==> src/rtl/nn_layer_sequencer.sv <==
// Layer sequencer for the feed-forward network: walks each layer through weight fetch, MAC,
// activation and vector store, and arbitrates the weight RAM port with the weight loader.
module nn_layer_sequencer #(
  parameter int unsigned NUM_LAYERS = 2,
  parameter int unsigned ADDR_W     = 4,
  parameter int unsigned BASE_ADDR  = 0,
  parameter int unsigned ACT_LAT    = 1
) (
  input  logic              clk,
  input  logic              reset,
  input  logic              start,
  output logic              busy,
  output logic              done,
  input  logic              ld_req,
  input  logic [ADDR_W-1:0] ld_addr,
  input  logic [255:0]      ld_data,
  output logic              ld_gnt,
  output logic [ADDR_W-1:0] mem_addr,
  output logic              mem_we,
  output logic [255:0]      mem_wdata,
  output logic              wt_load,
  output logic              mac_en,
  output logic              act_en,
  output logic              vec_we,
  output logic              in_sel,
  output logic [3:0]        layer_idx
);

  localparam int unsigned CNT_W = $clog2(ACT_LAT + 1);

  typedef enum logic [2:0] {
    IDLE, FETCH, WAIT, LOAD, MAC, ACT, STORE, DONE
  } state_t;

  state_t            state, state_nxt;
  logic [3:0]        layer_q, layer_nxt;
  logic [CNT_W-1:0]  cnt_q, cnt_nxt;
  logic              pending_q, pending_nxt;
  logic [ADDR_W-1:0] addr_q, addr_nxt;
  logic              ld_win;

  logic busy_q, done_q, wt_load_q, mac_en_q, act_en_q, vec_we_q, in_sel_q;

  // The loader owns the RAM port only while the sequencer is idle
  assign ld_win = (state == IDLE) && ld_req;

  // State and datapath registers
  always_ff @(posedge clk) begin
    if (reset) begin
      state     <= IDLE;
      layer_q   <= '0;
      cnt_q     <= '0;
      pending_q <= 1'b0;
      addr_q    <= '0;
    end else begin
      state     <= state_nxt;
      layer_q   <= layer_nxt;
      cnt_q     <= cnt_nxt;
      pending_q <= pending_nxt;
      addr_q    <= addr_nxt;
    end
  end

  // Next-state logic
  always_comb begin
    state_nxt   = state;
    layer_nxt   = layer_q;
    cnt_nxt     = cnt_q;
    pending_nxt = pending_q;
    addr_nxt    = addr_q;
    case (state)
      IDLE: begin
        if (ld_req) begin
          if (start) pending_nxt = 1'b1;
        end else if (start || pending_q) begin
          state_nxt   = FETCH;
          layer_nxt   = 4'd0;
          pending_nxt = 1'b0;
          addr_nxt    = ADDR_W'(BASE_ADDR);
        end
      end
      FETCH: state_nxt = WAIT;
      WAIT:  state_nxt = LOAD;
      LOAD:  state_nxt = MAC;
      MAC: begin
        state_nxt = ACT;
        cnt_nxt   = '0;
      end
      ACT: begin
        if (cnt_q == CNT_W'(ACT_LAT - 1)) state_nxt = STORE;
        else                              cnt_nxt   = cnt_q + CNT_W'(1);
      end
      STORE: begin
        if (layer_q == 4'(NUM_LAYERS - 1)) begin
          state_nxt = DONE;
        end else begin
          state_nxt = FETCH;
          layer_nxt = layer_q + 4'd1;
          addr_nxt  = ADDR_W'(BASE_ADDR) + ADDR_W'(layer_q + 4'd1);
        end
      end
      DONE:    state_nxt = IDLE;
      default: state_nxt = IDLE;
    endcase
  end

  // Strobes are decoded from the next state so each is a flop output aligned with its state
  always_ff @(posedge clk) begin
    if (reset) begin
      busy_q    <= 1'b0;
      done_q    <= 1'b0;
      wt_load_q <= 1'b0;
      mac_en_q  <= 1'b0;
      act_en_q  <= 1'b0;
      vec_we_q  <= 1'b0;
      in_sel_q  <= 1'b0;
    end else begin
      busy_q    <= (state_nxt != IDLE);
      done_q    <= (state_nxt == DONE);
      wt_load_q <= (state_nxt == LOAD);
      mac_en_q  <= (state_nxt == MAC);
      act_en_q  <= (state_nxt == ACT) && (state != ACT);
      vec_we_q  <= (state_nxt == STORE);
      in_sel_q  <= (state_nxt != IDLE) && (layer_nxt != 4'd0);
    end
  end

  assign busy      = busy_q;
  assign done      = done_q;
  assign wt_load   = wt_load_q;
  assign mac_en    = mac_en_q;
  assign act_en    = act_en_q;
  assign vec_we    = vec_we_q;
  assign in_sel    = in_sel_q;
  assign layer_idx = layer_q;

  // Loader grant and its RAM write are combinational in the granted IDLE cycle
  assign ld_gnt    = ld_win;
  assign mem_we    = ld_win;
  assign mem_addr  = ld_win ? ld_addr : addr_q;
  assign mem_wdata = ld_win ? ld_data : '0;

endmodule

==> config.mk <==
export PLATFORM = ihp-sg13g2
export DESIGN_NAME = nn_layer_sequencer
export DESIGN_NICKNAME = d
export VERILOG_FILES = /design/src/rtl/nn_layer_sequencer.sv
export SDC_FILE = /design/constraint.sdc
export NUM_CORES = 1
export LEC_CHECK = 0
export BUFFER_PORTS_ARGS = -buffer_cell sg13g2_buf_2
export CAP_MARGIN = 30
export CORE_ASPECT_RATIO = 1.5
export CORE_MARGIN = 35
export CORE_UTILIZATION = 30
export CTS_BUF_LIST = sg13g2_buf_16
export DETAILED_ROUTE_END_ITERATION = 8
export PLACE_DENSITY = 0.83
export SETUP_SLACK_MARGIN = 0.4
export SLEW_MARGIN = 5
export SYNTH_ARGS = -nofsm -noshare
export SYNTH_HDL_FRONTEND = slang
export SYNTH_SLANG_ARGS = --single-unit
export TNS_END_PERCENT = 5
==> constraint.sdc <==
create_clock -name clk -period 1.3 [get_ports clk]
set_input_delay 0.065 -clock clk [delete_from_list [all_inputs] [get_ports clk]]
set_output_delay 0.065 -clock clk [all_outputs]
set_load 0.05 [all_outputs]
==> ihp-sg13g2_excerpts/config.mk <==
# From ihp-sg13g2/config.mk (excerpt)
# A value set with ?= is a default, which the design's own settings replace.
export DONT_USE_CELLS += \
sg13g2_lgcp_1 \
sg13g2_sighold \
sg13g2_slgcp_1 \
sg13g2_dfrbp_2
export IO_PLACER_V ?= Metal2
export IO_PLACER_H ?= Metal3
export CORE_MARGIN ?= 17.5
export PLACE_DENSITY ?= 0.65
export MIN_ROUTING_LAYER    ?= Metal2
export MAX_ROUTING_LAYER    ?= Metal5
==> ihp-sg13g2_excerpts/tech.lef <==
# From ihp-sg13g2/lef/sg13g2_tech.lef (excerpt)
LAYER Metal2
  TYPE ROUTING ;
  DIRECTION VERTICAL ;
  PITCH 0.48 ;
  WIDTH 0.20 ;
END Metal2
LAYER Metal3
  TYPE ROUTING ;
  DIRECTION HORIZONTAL ;
  PITCH 0.42 ;
  WIDTH 0.20 ;
END Metal3
LAYER Metal4
  TYPE ROUTING ;
  DIRECTION VERTICAL ;
  PITCH 0.48 ;
  WIDTH 0.20 ;
END Metal4
LAYER Metal5
  TYPE ROUTING ;
  DIRECTION HORIZONTAL ;
  PITCH 0.42 ;
  WIDTH 0.20 ;
END Metal5
# From ihp-sg13g2/lef/sg13g2_stdcell.lef (excerpt)
SITE CoreSite
  CLASS CORE ;
  SIZE 0.48 BY 3.78 ;
END CoreSite
==> ihp-sg13g2_excerpts/setRC.tcl <==
# From ihp-sg13g2/setRC.tcl (excerpt)
# Resistance in kohm and capacitance in pF, per um of wire. Final timing uses extracted values instead.
set_layer_rc -layer Metal2 -resistance 2.53519E-03 -capacitance 1.69121E-04
set_layer_rc -layer Metal3 -resistance 1.54329E-03 -capacitance 1.82832E-04
set_layer_rc -layer Metal4 -resistance 6.31424E-04 -capacitance 1.66454E-04
set_layer_rc -layer Metal5 -resistance 6.84051E-04 -capacitance 8.57431E-05
set_wire_rc -signal -resistance 2.07259E-03 -capacitance 1.73072E-04
set_wire_rc -clock -resistance 2.48603E-03 -capacitance 1.44812E-04
==> ihp-sg13g2_excerpts/cells.lib <==
/* Excerpt of the cell library that the flow read, with its values unchanged. It holds, for a
   selection of cell families, the type with the most total area after synthesis of the first run.
   Some cells of the worst setup path after layout of the first run are included. Some of that
   path's arcs have their delay table, in full. Other cells, attributes and tables are omitted. */
/* ihp-sg13g2/lib/sg13g2_stdcell_typ_1p20V_25C.lib */
library (sg13g2_stdcell_typ_1p20V_25C) {
  delay_model : table_lookup;
  capacitive_load_unit (1,pf);
  leakage_power_unit : "1pW";
  time_unit : "1ns";
  voltage_unit : "1V";
  input_threshold_pct_fall : 50;
  input_threshold_pct_rise : 50;
  nom_temperature : 25;
  nom_voltage : 1.2;
  output_threshold_pct_fall : 50;
  output_threshold_pct_rise : 50;
  slew_lower_threshold_pct_fall : 20;
  slew_lower_threshold_pct_rise : 20;
  slew_upper_threshold_pct_fall : 80;
  slew_upper_threshold_pct_rise : 80;
  operating_conditions (sg13g2_stdcell_typ_1p20V_25C) {
    process : 1;
    temperature : 25;
    voltage : 1.2;
  }
  lu_table_template (TIMING_DELAY_7x7ds1) {
    variable_1 : input_net_transition;
    variable_2 : total_output_net_capacitance;
  }
  cell (sg13g2_a21oi_1) {
    area : 9.072;
    cell_leakage_power : 114.477;
    pin (Y) {
      direction : "output";
      function : "!((A1*A2)+B1)";
    }
    pin (A1) {
      direction : "input";
      capacitance : 0.00301392;
    }
    pin (A2) {
      direction : "input";
      capacitance : 0.00304949;
    }
    pin (B1) {
      direction : "input";
      capacitance : 0.00287829;
    }
  }
  cell (sg13g2_and2_1) {
    area : 9.072;
    cell_leakage_power : 137.61;
    pin (X) {
      direction : "output";
      function : "(A*B)";
      timing () {
        related_pin : "B";
        timing_sense : positive_unate;
        timing_type : combinational;
        cell_rise (TIMING_DELAY_7x7ds1) {
          index_1 ("0.0186, 0.0966, 0.174, 0.3294, 0.6408, 1.263, 2.5074");
          index_2 ("0.001, 0.0234, 0.039, 0.0648, 0.108, 0.18, 0.3");
          values ( \
            "0.0708644, 0.139707, 0.183297, 0.254913, 0.374553, 0.573992, 0.906072", \
            "0.101782, 0.171414, 0.21506, 0.286705, 0.406499, 0.60576, 0.938076", \
            "0.12286, 0.19369, 0.237393, 0.309169, 0.428788, 0.628273, 0.960245", \
            "0.153264, 0.226618, 0.270243, 0.341977, 0.461873, 0.661303, 0.993491", \
            "0.194895, 0.275986, 0.319144, 0.390797, 0.510158, 0.709518, 1.04161", \
            "0.249501, 0.343695, 0.388548, 0.460117, 0.57928, 0.778562, 1.11102", \
            "0.321032, 0.436225, 0.485923, 0.559083, 0.679413, 0.879465, 1.2122" \
          );
        }
      }
    }
    pin (A) {
      direction : "input";
      capacitance : 0.00254256;
    }
    pin (B) {
      direction : "input";
      capacitance : 0.00253612;
    }
  }
  cell (sg13g2_buf_8) {
    area : 23.5872;
    cell_leakage_power : 692.69;
    pin (X) {
      direction : "output";
      function : "A";
      timing () {
        related_pin : "A";
        timing_sense : positive_unate;
        timing_type : combinational;
        cell_rise (TIMING_DELAY_7x7ds1) {
          index_1 ("0.0186, 0.0966, 0.174, 0.3294, 0.6408, 1.263, 2.5074");
          index_2 ("0.001, 0.1872, 0.312, 0.5184, 0.864, 1.44, 2.4");
          values ( \
            "0.0558704, 0.128711, 0.172578, 0.244419, 0.365035, 0.565099, 0.898737", \
            "0.0936785, 0.167695, 0.211413, 0.283443, 0.403843, 0.604508, 0.938082", \
            "0.118276, 0.194256, 0.23788, 0.309986, 0.430223, 0.630608, 0.964049", \
            "0.153844, 0.234287, 0.277558, 0.348997, 0.468887, 0.668695, 1.00243", \
            "0.202884, 0.292883, 0.335451, 0.406911, 0.526009, 0.725633, 1.05896", \
            "0.269509, 0.377137, 0.419155, 0.489546, 0.608051, 0.806617, 1.13888", \
            "0.359444, 0.487487, 0.536873, 0.606497, 0.725066, 0.923544, 1.25452" \
          );
        }
      }
    }
    pin (A) {
      direction : "input";
      capacitance : 0.00856578;
    }
  }
  cell (sg13g2_dfrbpq_1) {
    area : 48.9888;
    cell_leakage_power : 510.516;
    pin (Q) {
      direction : "output";
      function : "IQ";
    }
    pin (CLK) {
      direction : "input";
      capacitance : 0.00276968;
    }
    pin (D) {
      direction : "input";
      capacitance : 0.00141962;
    }
    pin (RESET_B) {
      direction : "input";
      capacitance : 0.00508666;
    }
    ff (IQ,IQN) {
      clear : "RESET_B'";
      clocked_on : "CLK";
      next_state : "D";
    }
  }
  cell (sg13g2_nor3_1) {
    area : 9.072;
    cell_leakage_power : 95.0841;
    pin (Y) {
      direction : "output";
      function : "!(A+B+C)";
    }
    pin (A) {
      direction : "input";
      capacitance : 0.00301098;
    }
    pin (B) {
      direction : "input";
      capacitance : 0.00302226;
    }
    pin (C) {
      direction : "input";
      capacitance : 0.00289876;
    }
  }
  cell (sg13g2_or2_1) {
    area : 9.072;
    pin (X) {
      direction : "output";
      function : "(A+B)";
      timing () {
        related_pin : "A";
        timing_sense : positive_unate;
        timing_type : combinational;
        cell_fall (TIMING_DELAY_7x7ds1) {
          index_1 ("0.0186, 0.0966, 0.174, 0.3294, 0.6408, 1.263, 2.5074");
          index_2 ("0.001, 0.0234, 0.039, 0.0648, 0.108, 0.18, 0.3");
          values ( \
            "0.0927283, 0.157376, 0.193404, 0.251186, 0.347438, 0.507274, 0.773598", \
            "0.122088, 0.187558, 0.223618, 0.281505, 0.377676, 0.537585, 0.803749", \
            "0.142595, 0.209748, 0.246085, 0.304107, 0.400403, 0.56034, 0.826462", \
            "0.172335, 0.242905, 0.279786, 0.338107, 0.434607, 0.594686, 0.861024", \
            "0.213307, 0.291009, 0.328787, 0.387454, 0.484162, 0.64445, 0.910705", \
            "0.26711, 0.357022, 0.396859, 0.456482, 0.553222, 0.713341, 0.979829", \
            "0.336375, 0.446058, 0.490839, 0.553883, 0.653295, 0.813734, 1.08136" \
          );
        }
      }
    }
    pin (A) {
      direction : "input";
      capacitance : 0.00246875;
    }
    pin (B) {
      direction : "input";
      capacitance : 0.00229712;
    }
  }
}
Word level (Yosys, flattened, before mapping)
Cells that the tools add are included.
{ "totals": {"wordCells": 64, "in_bits": 264, "ff_bits": 20, "output_inout_bits": 273} }
{ "classes": {"eq_ne": 18, "reduce_logical": 12, "mux": 20, "n_addsub": 2} }
{ "ops": {"columns": ["operator", "n"], "rows": [
  ["256-bit 2-to-1 mux", 1],
  ["4-bit 2-to-1 mux", 7],
  ["3-bit == test, second input constant", 8],
  ["3-bit one-hot mux with 8 select lines", 1],
  ["4-bit one-hot mux with 2 select lines", 2],
  ["3-bit 2-to-1 mux", 4],
  ["3-bit by 2-bit == test with 1-bit output, second input constant", 3],
  ["2-bit != test, second input constant", 3],
  ["2-bit nonzero test", 3],
  ["4-bit by 1-bit adder with 4-bit output, second input constant", 1],
  ["4-bit by 1-bit == test with 1-bit output, second input constant", 1],
  ["1-bit 2-to-1 mux", 4],
  ["4-bit AND reduction", 1],
  ["4-bit nonzero test", 1],
  ["3-bit by 1-bit == test with 1-bit output, second input constant", 1],
  ["1-bit logical AND", 3],
  ["3-bit logical NOT", 1],
  ["3-bit != test, second input constant", 1],
  ["3-bit AND reduction", 1],
  ["3-bit nonzero test", 1],
  ["2-bit by 1-bit != test with 1-bit output, second input constant", 1],
  ["1-bit one-hot mux with 2 select lines", 1],
  ["1-bit adder, second input constant", 1],
  ["1-bit logical OR", 1]
]} }

Logic depth before layout (Yosys ltp)
Gate-level depths: netlist of the first run.
{ "depth": {"word_depth": 6, "ltp_mapped": 7} }

Least setup slack after synthesis of the first run
OpenSTA, ideal clock, no wires.
{ "synth_path": {"kind": "register -> output", "startpoint": "reg state[1]", "endpoint": "out mem_wdata[246]", "path_stages_with_launch": 7, "required_time_ns": 1.235, "arrival_ns": 1.085, "slack_ns": 0.150, "path_cell_list": "dfrbpq_1 > or2_1 > nor2_2 > and2_1 > buf_8 > buf_2 > and2_1"} }
{ "synth_via": {"elab_chain_cells": 3} }
{ "synth_lines": {"columns": ["item", "line_no", "source"], "rows": [
  ["start: declaration", "35", "state_t state, state_nxt;"],
  ["start signal: assignment", "56", "state <= state_nxt;"],
  ["3-bit logical NOT", "45", "assign ld_win = (state == IDLE) && ld_req;"],
  ["1-bit logical AND", "45", null],
  ["via ld_gnt", "17", "output logic ld_gnt,"],
  ["256-bit 2-to-1 mux", "141", "assign mem_wdata = ld_win ? ld_data : '0;"],
  ["end: declaration", "20", "output logic [255:0] mem_wdata,"]
]} }
The timed path passes the listed nets, and every way through them passes these cells.

Worst setup path in the final report of the first run
{ "layout_path": {"startpoint": "reg state[2]", "endpoint": "out mem_wdata[124]"} }
{ "layout_via": {"elab_chain_cells": 3} }
{ "layout_lines": {"columns": ["item", "line_no"], "rows": [
  ["3-bit logical NOT", "45"],
  ["1-bit logical AND", "45"],
  ["256-bit 2-to-1 mux", "141"]
]} }
No other way between the ends.

Use of the excerpt's cells after synthesis of the first run
{ "synth_cell_usage": {"columns": ["cell", "n", "area_um2"], "rows": [
  ["and2_1", 258, 2340.6],
  ["dfrbpq_1", 19, 930.8],
  ["buf_8", 21, 495.3],
  ["a21oi_1", 12, 108.9],
  ["nor3_1", 12, 108.9],
  ["or2_1", 5, 45.4],
  ["types not in the excerpt (19)", 64, 731.2],
  ["all cells", 391, 4761.0]
]} }

Slew, load and delay along the final worst setup path of the first run
Extracted parasitics: loads include the wires, and delays are computed at the effective capacitance, not at the whole load.
{ "layout_launch": {"kind": "register -> output", "launch_clk_at_ns": 0.1327} }
{ "layout_path_arcs": {"columns": ["cell", "pins", "edges", "input_wire_delay_ns", "input_slew_ns", "load_cap_pF", "arc_delay_ns"], "rows": [
  ["dfrbpq_2", "CLK -> Q", "rise -> fall", 0.0000, 0.0202, 0.0061, 0.1745],
  ["or2_1", "A -> X", "fall -> fall", 0.0000, 0.0241, 0.0130, 0.1294],
  ["nor2_2", "B -> Y", "fall -> rise", 0.0002, 0.0561, 0.0093, 0.0685],
  ["and2_2", "A -> X", "rise -> rise", 0.0001, 0.0627, 0.0189, 0.1332],
  ["buf_8", "A -> X", "rise -> rise", 0.0001, 0.0552, 0.0575, 0.0953],
  ["buf_8", "A -> X", "rise -> rise", 0.0010, 0.0416, 0.0393, 0.0817],
  ["buf_2", "A -> X", "rise -> rise", 0.0008, 0.0327, 0.0310, 0.1085],
  ["and2_1", "B -> X", "rise -> rise", 0.0010, 0.0726, 0.0126, 0.1282],
  ["buf_4", "A -> X", "rise -> rise", 0.0003, 0.0628, 0.0589, 0.1412]
]} }
{ "layout_path_end": {"arrival_ns": 1.1985, "required_time_ns": 1.2350, "slack_ns": 0.0365} }

==> metrics.md, run 1 <==
| Metric | Value |
|---|---|
| CP Launch Type | flop |
| Slew Limit Headroom | 86.3% |
| Syn Inst Count | 391 |
| First-pass GRT wire length | 60.7 mm |
| Non-Filler Instances | 985 |
| CTS tree | done |
| #FFs+latches synth | 19 |
| Vias per cell | 5.78 |
| PnR worst setup slack | 36.5 ps |
| Clock Tree Root | buf_16 |
| Via count | 5694 |
| Most used DFF post-synth | dfrbpq_1 |
| N_taps | 0 |
| # port buffers | 536 |
| Hold WC Path Type | input pin to flop |
| PwrDens | 417 nW/um2 |
| Max-cap violations | 0 |
| Cell taking the most area after synthesis | and2_1 |
| Share of layout cells above drive strength 1 | 63.4% |
| Post-layout minimum cycle time | 1260 ps |
| Final net count | 1248 |
| CP arrival | 1200 ps |
| Initial antenna violation count | 0 |
| Avg WL per Cell | 51.7 um |
| Worst-Skew Late Latency | 130 ps |
| Yosys warns | 1 |
| Final setup viols | 0 |
| CTS H-tree depth | 2 |
| Final Skew | 1.97 ps |
| Io pins | 537 |
| # rows | 40 |
| Worst slew pin tran | 344 ps |
| Clk sink count | 19 |
| Worst VDD drop | around 0.007 V |
| Hold Buf Count CTS | 0 |
| Initial DRT Pass Iterations | 5 |
| Vias in the first global route | 5062 |
| CP Capture Type | primary output |
| DR iter-0 viols | 562 |
| Critical path type | flop to primary output |
| Total GRT Usage | 15.8% |
| CTS max path bufs | 2 |
| Seq/Total Area, Yosys | 19.6% |
| Worst hold slack | 132 ps |
| Core ar. | 15500 um2 |
| Power, Total | 5070 uW |
| Max-slew violation count | 0 |
| Clk pin slew, worst setup/hold paths | 20 ps |
| Antenna cells | 0 |
| Routed Antenna Nets | 0 |
| Place WS | 11.6 ps |
| Area contributors post-synth | and2_1 49%, dfrbpq_1 20%, buf_8 10%, a21oi_1 2.3%, nor3_1 2.3% |
| Synth cell types | 25 |
| Synth Cell Area | 4760 um2 |
| Area grow syn2layout | 155% |
| Routability Congestion | 0.777 |
| CP required | ~1200 ps |
| Chip width | 173 um |
| Top cell type's share of synthesized area | 49.2% |
| Total CTS buffers | 5 |
| Leakage | 0.402 uW |
| Die Footprint | between 30000 and 40000 um2 |
| Period utilization | 97.2% |
| Status | completed |
| Initial Utilization | 30.7% |
| DRT Wirelength | 51.0 mm |
| F_max | 0.791 GHz |
| Final Hold Vio Count | 0 |
| Setup TNS after final layout | 0 ps |
| Overflow left after global routing | 0 |
| RSZ-0062 raised after global routing | yes |
| Mapped Avg Cell Area | between 10 and 15 um2 |
| Fillers | 575 |
| Worst-path fanout max | 8 |
| Max-fanout violation count | 0 |
| Post-DP HPWL | around 40 mm |
| Cell count after placement | 972 |
| Die Ht | 224 um |
| Largest net degree at the start of global routing | 9 |
| # DRC | 0 |
## where the power goes
part	total [uW]	internal (uW)	switching, uW
Clock	764	566	198
Combinational	3480	1460	2030
Sequential	821	815	6.23
## kinds of logic after synthesis
group / after synthesis / share of synthesized area (%)
other: 1 / 0.152
AOI/OAI and AO/OA: 18 / 3.85
muxes: 5 / 1.91
DFF: 19 / 19.6
buffers and inverters: 37 / 14.7
xor gates and xnor gates: 2 / 0.610
and+or+nand+nor: 309 / 59.2
## cells in the final DEF (no fill, tap or decap), types with 9 or more instances in the layout
cell and count:
buf_1 25, buf_8 99, and2_2 36, and2_1 222
a21oi_1 12, buf_4 117, dfrbpq_1 17, nor3_1 12
buf_2 360, buf_16 9, tiehi 19
## worst max-delay path, cell delays in order (launching register included)
cell	delay, ps
dfrbpq_2	170
or2_1	130
nor2_2	70
and2_2	130
buf_8	100
buf_8	80
buf_2	110
and2_1	130
buf_4	140
## sequential cells by signal, indices dropped and copies added (netlist names)
| name | count |
|---|---|
| addr_q | 4 |
| layer_idx | 4 |
| state | 3 |
| act_en | 1 |
| busy | 1 |
| done | 1 |
| in_sel | 1 |
| mac_en | 1 |
| pending_q | 1 |
| vec_we | 1 |
| wt_load | 1 |
## layer usage
metal | vias to the layer above | wire [um] | GRT usage [%]
Metal1 | 2393 | - | -
Metal2 | 2828 | 21100 | 33.7
Metal3 | 455 | 25300 | 28.1
Metal4 | 18 | 4370 | 1.82
Metal5 | - | 169 | 0.160
## layout make-up
cell class                 count  area [um2]  share of cell area [%]
multi-input combinational    334        3190                    26.2
timing repair buffer         605        7660                    63.0
tie                           19         138                    1.13
sequential                    19         934                    7.68
clock buffer                   5         227                    1.86
clock inverter                 3        16.3                   0.134
## final timing paths
kind                                        to       from  slack, ps  cells past startpoint
worst min-delay path                 pending_q      start        130                      3
worst max register to register       addr_q[3]   state[0]        170                      4
worst max-delay path            mem_wdata[124]   state[2]         40                      8
worst min register to register       pending_q  pending_q        280                      2
## repair_timing
action,in CTS,in global routing
setup buffers,3,2
endpoints found under the hold margin,0,0
cloned,0,0
gates resized for setup,264,88
pin swaps,11,13
setup endpoints to repair,272,273
## cell usage after synthesis (3+ instances only)
cell type  number
and2_1        258
buf_8          21
dfrbpq_1       19
a21oi_1        12
nor3_1         12
buf_2           8
nand2b_1        7
nor2_1          7
buf_1           6
mux2_1          5
or2_1           5
a21o_1          4
nand3_1         4
nand3b_1        4
nor2b_1         3
## per-stage QoR
stage	utilization [%]	instance area (um2)
detailed placement	62.3	9670
global placement	62.2	9660
global route	78.3	12200
finish	78.3	12200
floorplan	-	4970
CTS	74.4	11600
Note: power is estimated with default switching activity, not from simulation.
==> run 2, diff against run 1 <==
--- a/config.mk
+++ b/config.mk
@@ -7,7 +7,7 @@
 export LEC_CHECK = 0
 export BUFFER_PORTS_ARGS = -buffer_cell sg13g2_buf_2
 export CAP_MARGIN = 30
-export CORE_ASPECT_RATIO = 1.5
+export CORE_ASPECT_RATIO = 1.1
 export CORE_MARGIN = 35
 export CORE_UTILIZATION = 30
 export CTS_BUF_LIST = sg13g2_buf_16
==> metrics.md, run 2 (synthesized netlist as in run 1, its figures left out) <==
| Metric | Value |
|---|---|
| Die Footprint | 38400 um2 (was 38800 um2) |
| Most frequent cells in the layout | 345 x buf_2, 214 x and2_1, 117 x buf_8 (was 360 x buf_2, 222 x and2_1, 117 x buf_4) |
| Clk pin slew, worst setup/hold paths | 20 ps (about the same) |
| Hold Path End | state[1] (was pending_q) |
| Leakage | 0.394 uW (was 0.402 uW) |
| Commonest non-fill, non-tap cell in the layout | buf_2 (unchanged) |
| DRT Wirelength | 53.9 mm (was 51.0 mm) |
| First-pass GRT wire length | 63.4 mm (was 60.7 mm) |
| CTS tree | done (unchanged) |
| DR iter-0 viols | 766 (was 562) |
| Crit-path cells | or2_1, nor2_2, and2_2, buf_8, buf_8, buf_2, and2_1, buf_8 (was or2_1, nor2_2, and2_2, buf_8, buf_8, buf_2, and2_1, buf_4) |
| Fillers | 529 (was 575) |
| Hold Path Stages | 2 (was 3) |
| Final net count | 1251 (was 1248) |
| Clock Tree Root | buf_16 (unchanged) |
| Period utilization | 96.0% (was 97.2%) |
| Via count | 5902 (was 5694) |
| Total GRT Usage | 16.6% (was 15.8%) |
| Slew Limit Headroom | 88.9% (was 86.3%) |
| Switching Share | 43.8% (was 44.0%) |
| Hold WC Path Type | input pin to flop (unchanged) |
| CP required | 1240 ps (about the same) |
| Initial DRT Pass Iterations | 5 (unchanged) |
| Die Ht | 202 um (was 224 um) |
| PwrDens | 414 nW/um2 (was 417 nW/um2) |
| Critical path type | flop to primary output (unchanged) |
| Slowest cell on crit path | dfrbpq_2 (unchanged) |
| R2R cell count | 4 (unchanged) |
| Non-Filler Instances | 988 (was 985) |
| CP Capture Type | primary output (unchanged) |
| Antenna cells | 0 (unchanged) |
| Place WS | 40.5 ps (was 11.6 ps) |
| FF-to-FF End | addr_q[1] (was addr_q[3]) |
| Final setup viols | 0 (unchanged) |
| Total CTS buffers | 5 (unchanged) |
| Cell count after placement | 977 (was 972) |
| N_taps | 0 (unchanged) |
| F_max | 0.801 GHz (was 0.791 GHz) |
| Worst VDD drop | 0.00579 V (was 0.00713 V) |
| Critical path's largest stage delay | 180 ps (was 170 ps) |
| RSZ-0062 raised after global routing | yes (unchanged) |
| Clk sink count | 19 (unchanged) |
| Clock share of power | 14.7% (was 15.1%) |
| Initial antenna violation count | 0 (unchanged) |
| Area grow syn2layout | 161% (was 155%) |
| CTS max path bufs | 2 (unchanged) |
| Delay-heaviest family, CP | simple AND/OR/NAND/NOR gates (unchanged) |
| # rows | 34 (was 40) |
| Max-fanout violation count | 0 (unchanged) |
| Vias in the first global route | 5137 (was 5062) |
| Vias per cell | 5.97 (was 5.78) |
| Worst slew pin tran | 279 ps (was 344 ps) |
| Flop pwr share | 15.9% (was 16.2%) |
| # DRC | 0 (unchanged) |
| Worst-path fanout max | 8 (unchanged) |
| Reg-to-reg startpoint | layer_idx[0] (was state[0]) |
| CP arrival | 1180 ps (was 1200 ps) |
| Max-slew violation count | 0 (unchanged) |
| # port buffers | 536 (unchanged) |
| CP most frequent cell | buf_8 (unchanged) |
| Power, Total | 5150 uW (was 5070 uW) |
| Avg WL per Cell | 54.6 um (was 51.7 um) |
| Post-DP HPWL | 41.0 mm (was 40.2 mm) |
| Share of layout cells above drive strength 1 | 64.1% (was 63.4%) |
| Largest net degree at the start of global routing | 9 (unchanged) |
| Worst path depth | 8 (unchanged) |
| Hold Buf Count CTS | 0 (unchanged) |
| Internal power | 2890 uW (was 2840 uW) |
| Logic gate share of total power | 69.4% (was 68.7%) |
| Routed Antenna Nets | 0 (unchanged) |
| R2R setup slack | 230 ps (was 170 ps) |
| Initial Utilization | 30.9% (was 30.7%) |
| Psw | 2250 uW (was 2230 uW) |
| Number of buffers and inverters on the critical path | 4 (unchanged) |
| Max-cap violations | 0 (unchanged) |
| Hold Crit Start | reset (was start) |
| Io pins | 537 (unchanged) |
| Chip width | 190 um (was 173 um) |
| Status | completed (unchanged) |
| CP Launch Type | flop (unchanged) |
| Final Skew | 0.749 ps (was 1.97 ps) |
| Worst-Skew Late Latency | 130 ps (about the same) |
| Routability Congestion | 0.776 (was 0.777) |
| Overflow left after global routing | 0 (unchanged) |
| Post-layout minimum cycle time | 1250 ps (was 1260 ps) |
| Core ar. | 15400 um2 (was 15500 um2) |
| CTS H-tree depth | 2 (unchanged) |
| PnR worst setup slack | 51.4 ps (was 36.5 ps) |
| Final Hold Vio Count | 0 (unchanged) |
[run 2: changes by cell type in the layout (fill, tap and decap cells not counted), sizes merged]
cell  before  now
buf      610  613
[run 2: timing repair]
action | CTS | global route
resized for setup | 303 | 89
setup endpoints to repair | 273 | 273
pin swaps | 6 | 12
setup buffers | 2 | 1
[run 2: area by class of cell]
| cell class | count | area [um2] | share of cell area, % |
|---|---|---|---|
| multi-input cells | 334 | 3200 | 25.8 |
| flip-flops and latches | 19 | 934 | 7.52 |
| tie cells | 19 | 138 | 1.11 |
| clock inverters | 3 | 16.3 | 0.131 |
| clock buffers | 5 | 227 | 1.83 |
| repair buffers | 608 | 7910 | 63.6 |
[run 2: worst max-delay path by stage]
stage / start / endpoint / slack (ps)
floorplan: layer_idx[2] / addr_q[0] / 230
global placement: state[2] / mem_wdata[51] / 90
detailed placement: state[2] / mem_wdata[70] / 40
CTS: state[1] / mem_wdata[52] / 100
global route: state[2] / mem_wdata[115] / -5
finish: state[2] / mem_wdata[115] / 50
[run 2: metal layers]
| layer | GRT usage [%] | routed length [um] | vias up |
|---|---|---|---|
| Metal5 | 0 | 72 | - |
| Metal3 | 28.5 | 25500 | 580 |
| Metal2 | 36.6 | 23500 | 2909 |
| Metal1 | - | - | 2396 |
| Metal4 | 2.22 | 4880 | 17 |
[run 2: per-stage QoR]
step	setup TNS, ps	utilization (%)	instance area [um2]	hold slack (ps)
floorplan	0	-	4970	185
global placement	0	63.0	9720	238
detailed placement	0	63.0	9720	236
CTS	0	76.8	11800	86.3
global route	-4.51	80.5	12400	98.0
finish	0	80.5	12400	100
[run 2: power by group through the flow]
stage                     Clock, uW  Combinational [uW]  Sequential (uW)
after CTS                       766                3220              819
after floorplan                   0                1810              836
final                           757                3570              820
after global routing            789                3660              821
after global placement            0                2690              825
after detailed placement          0                2710              825
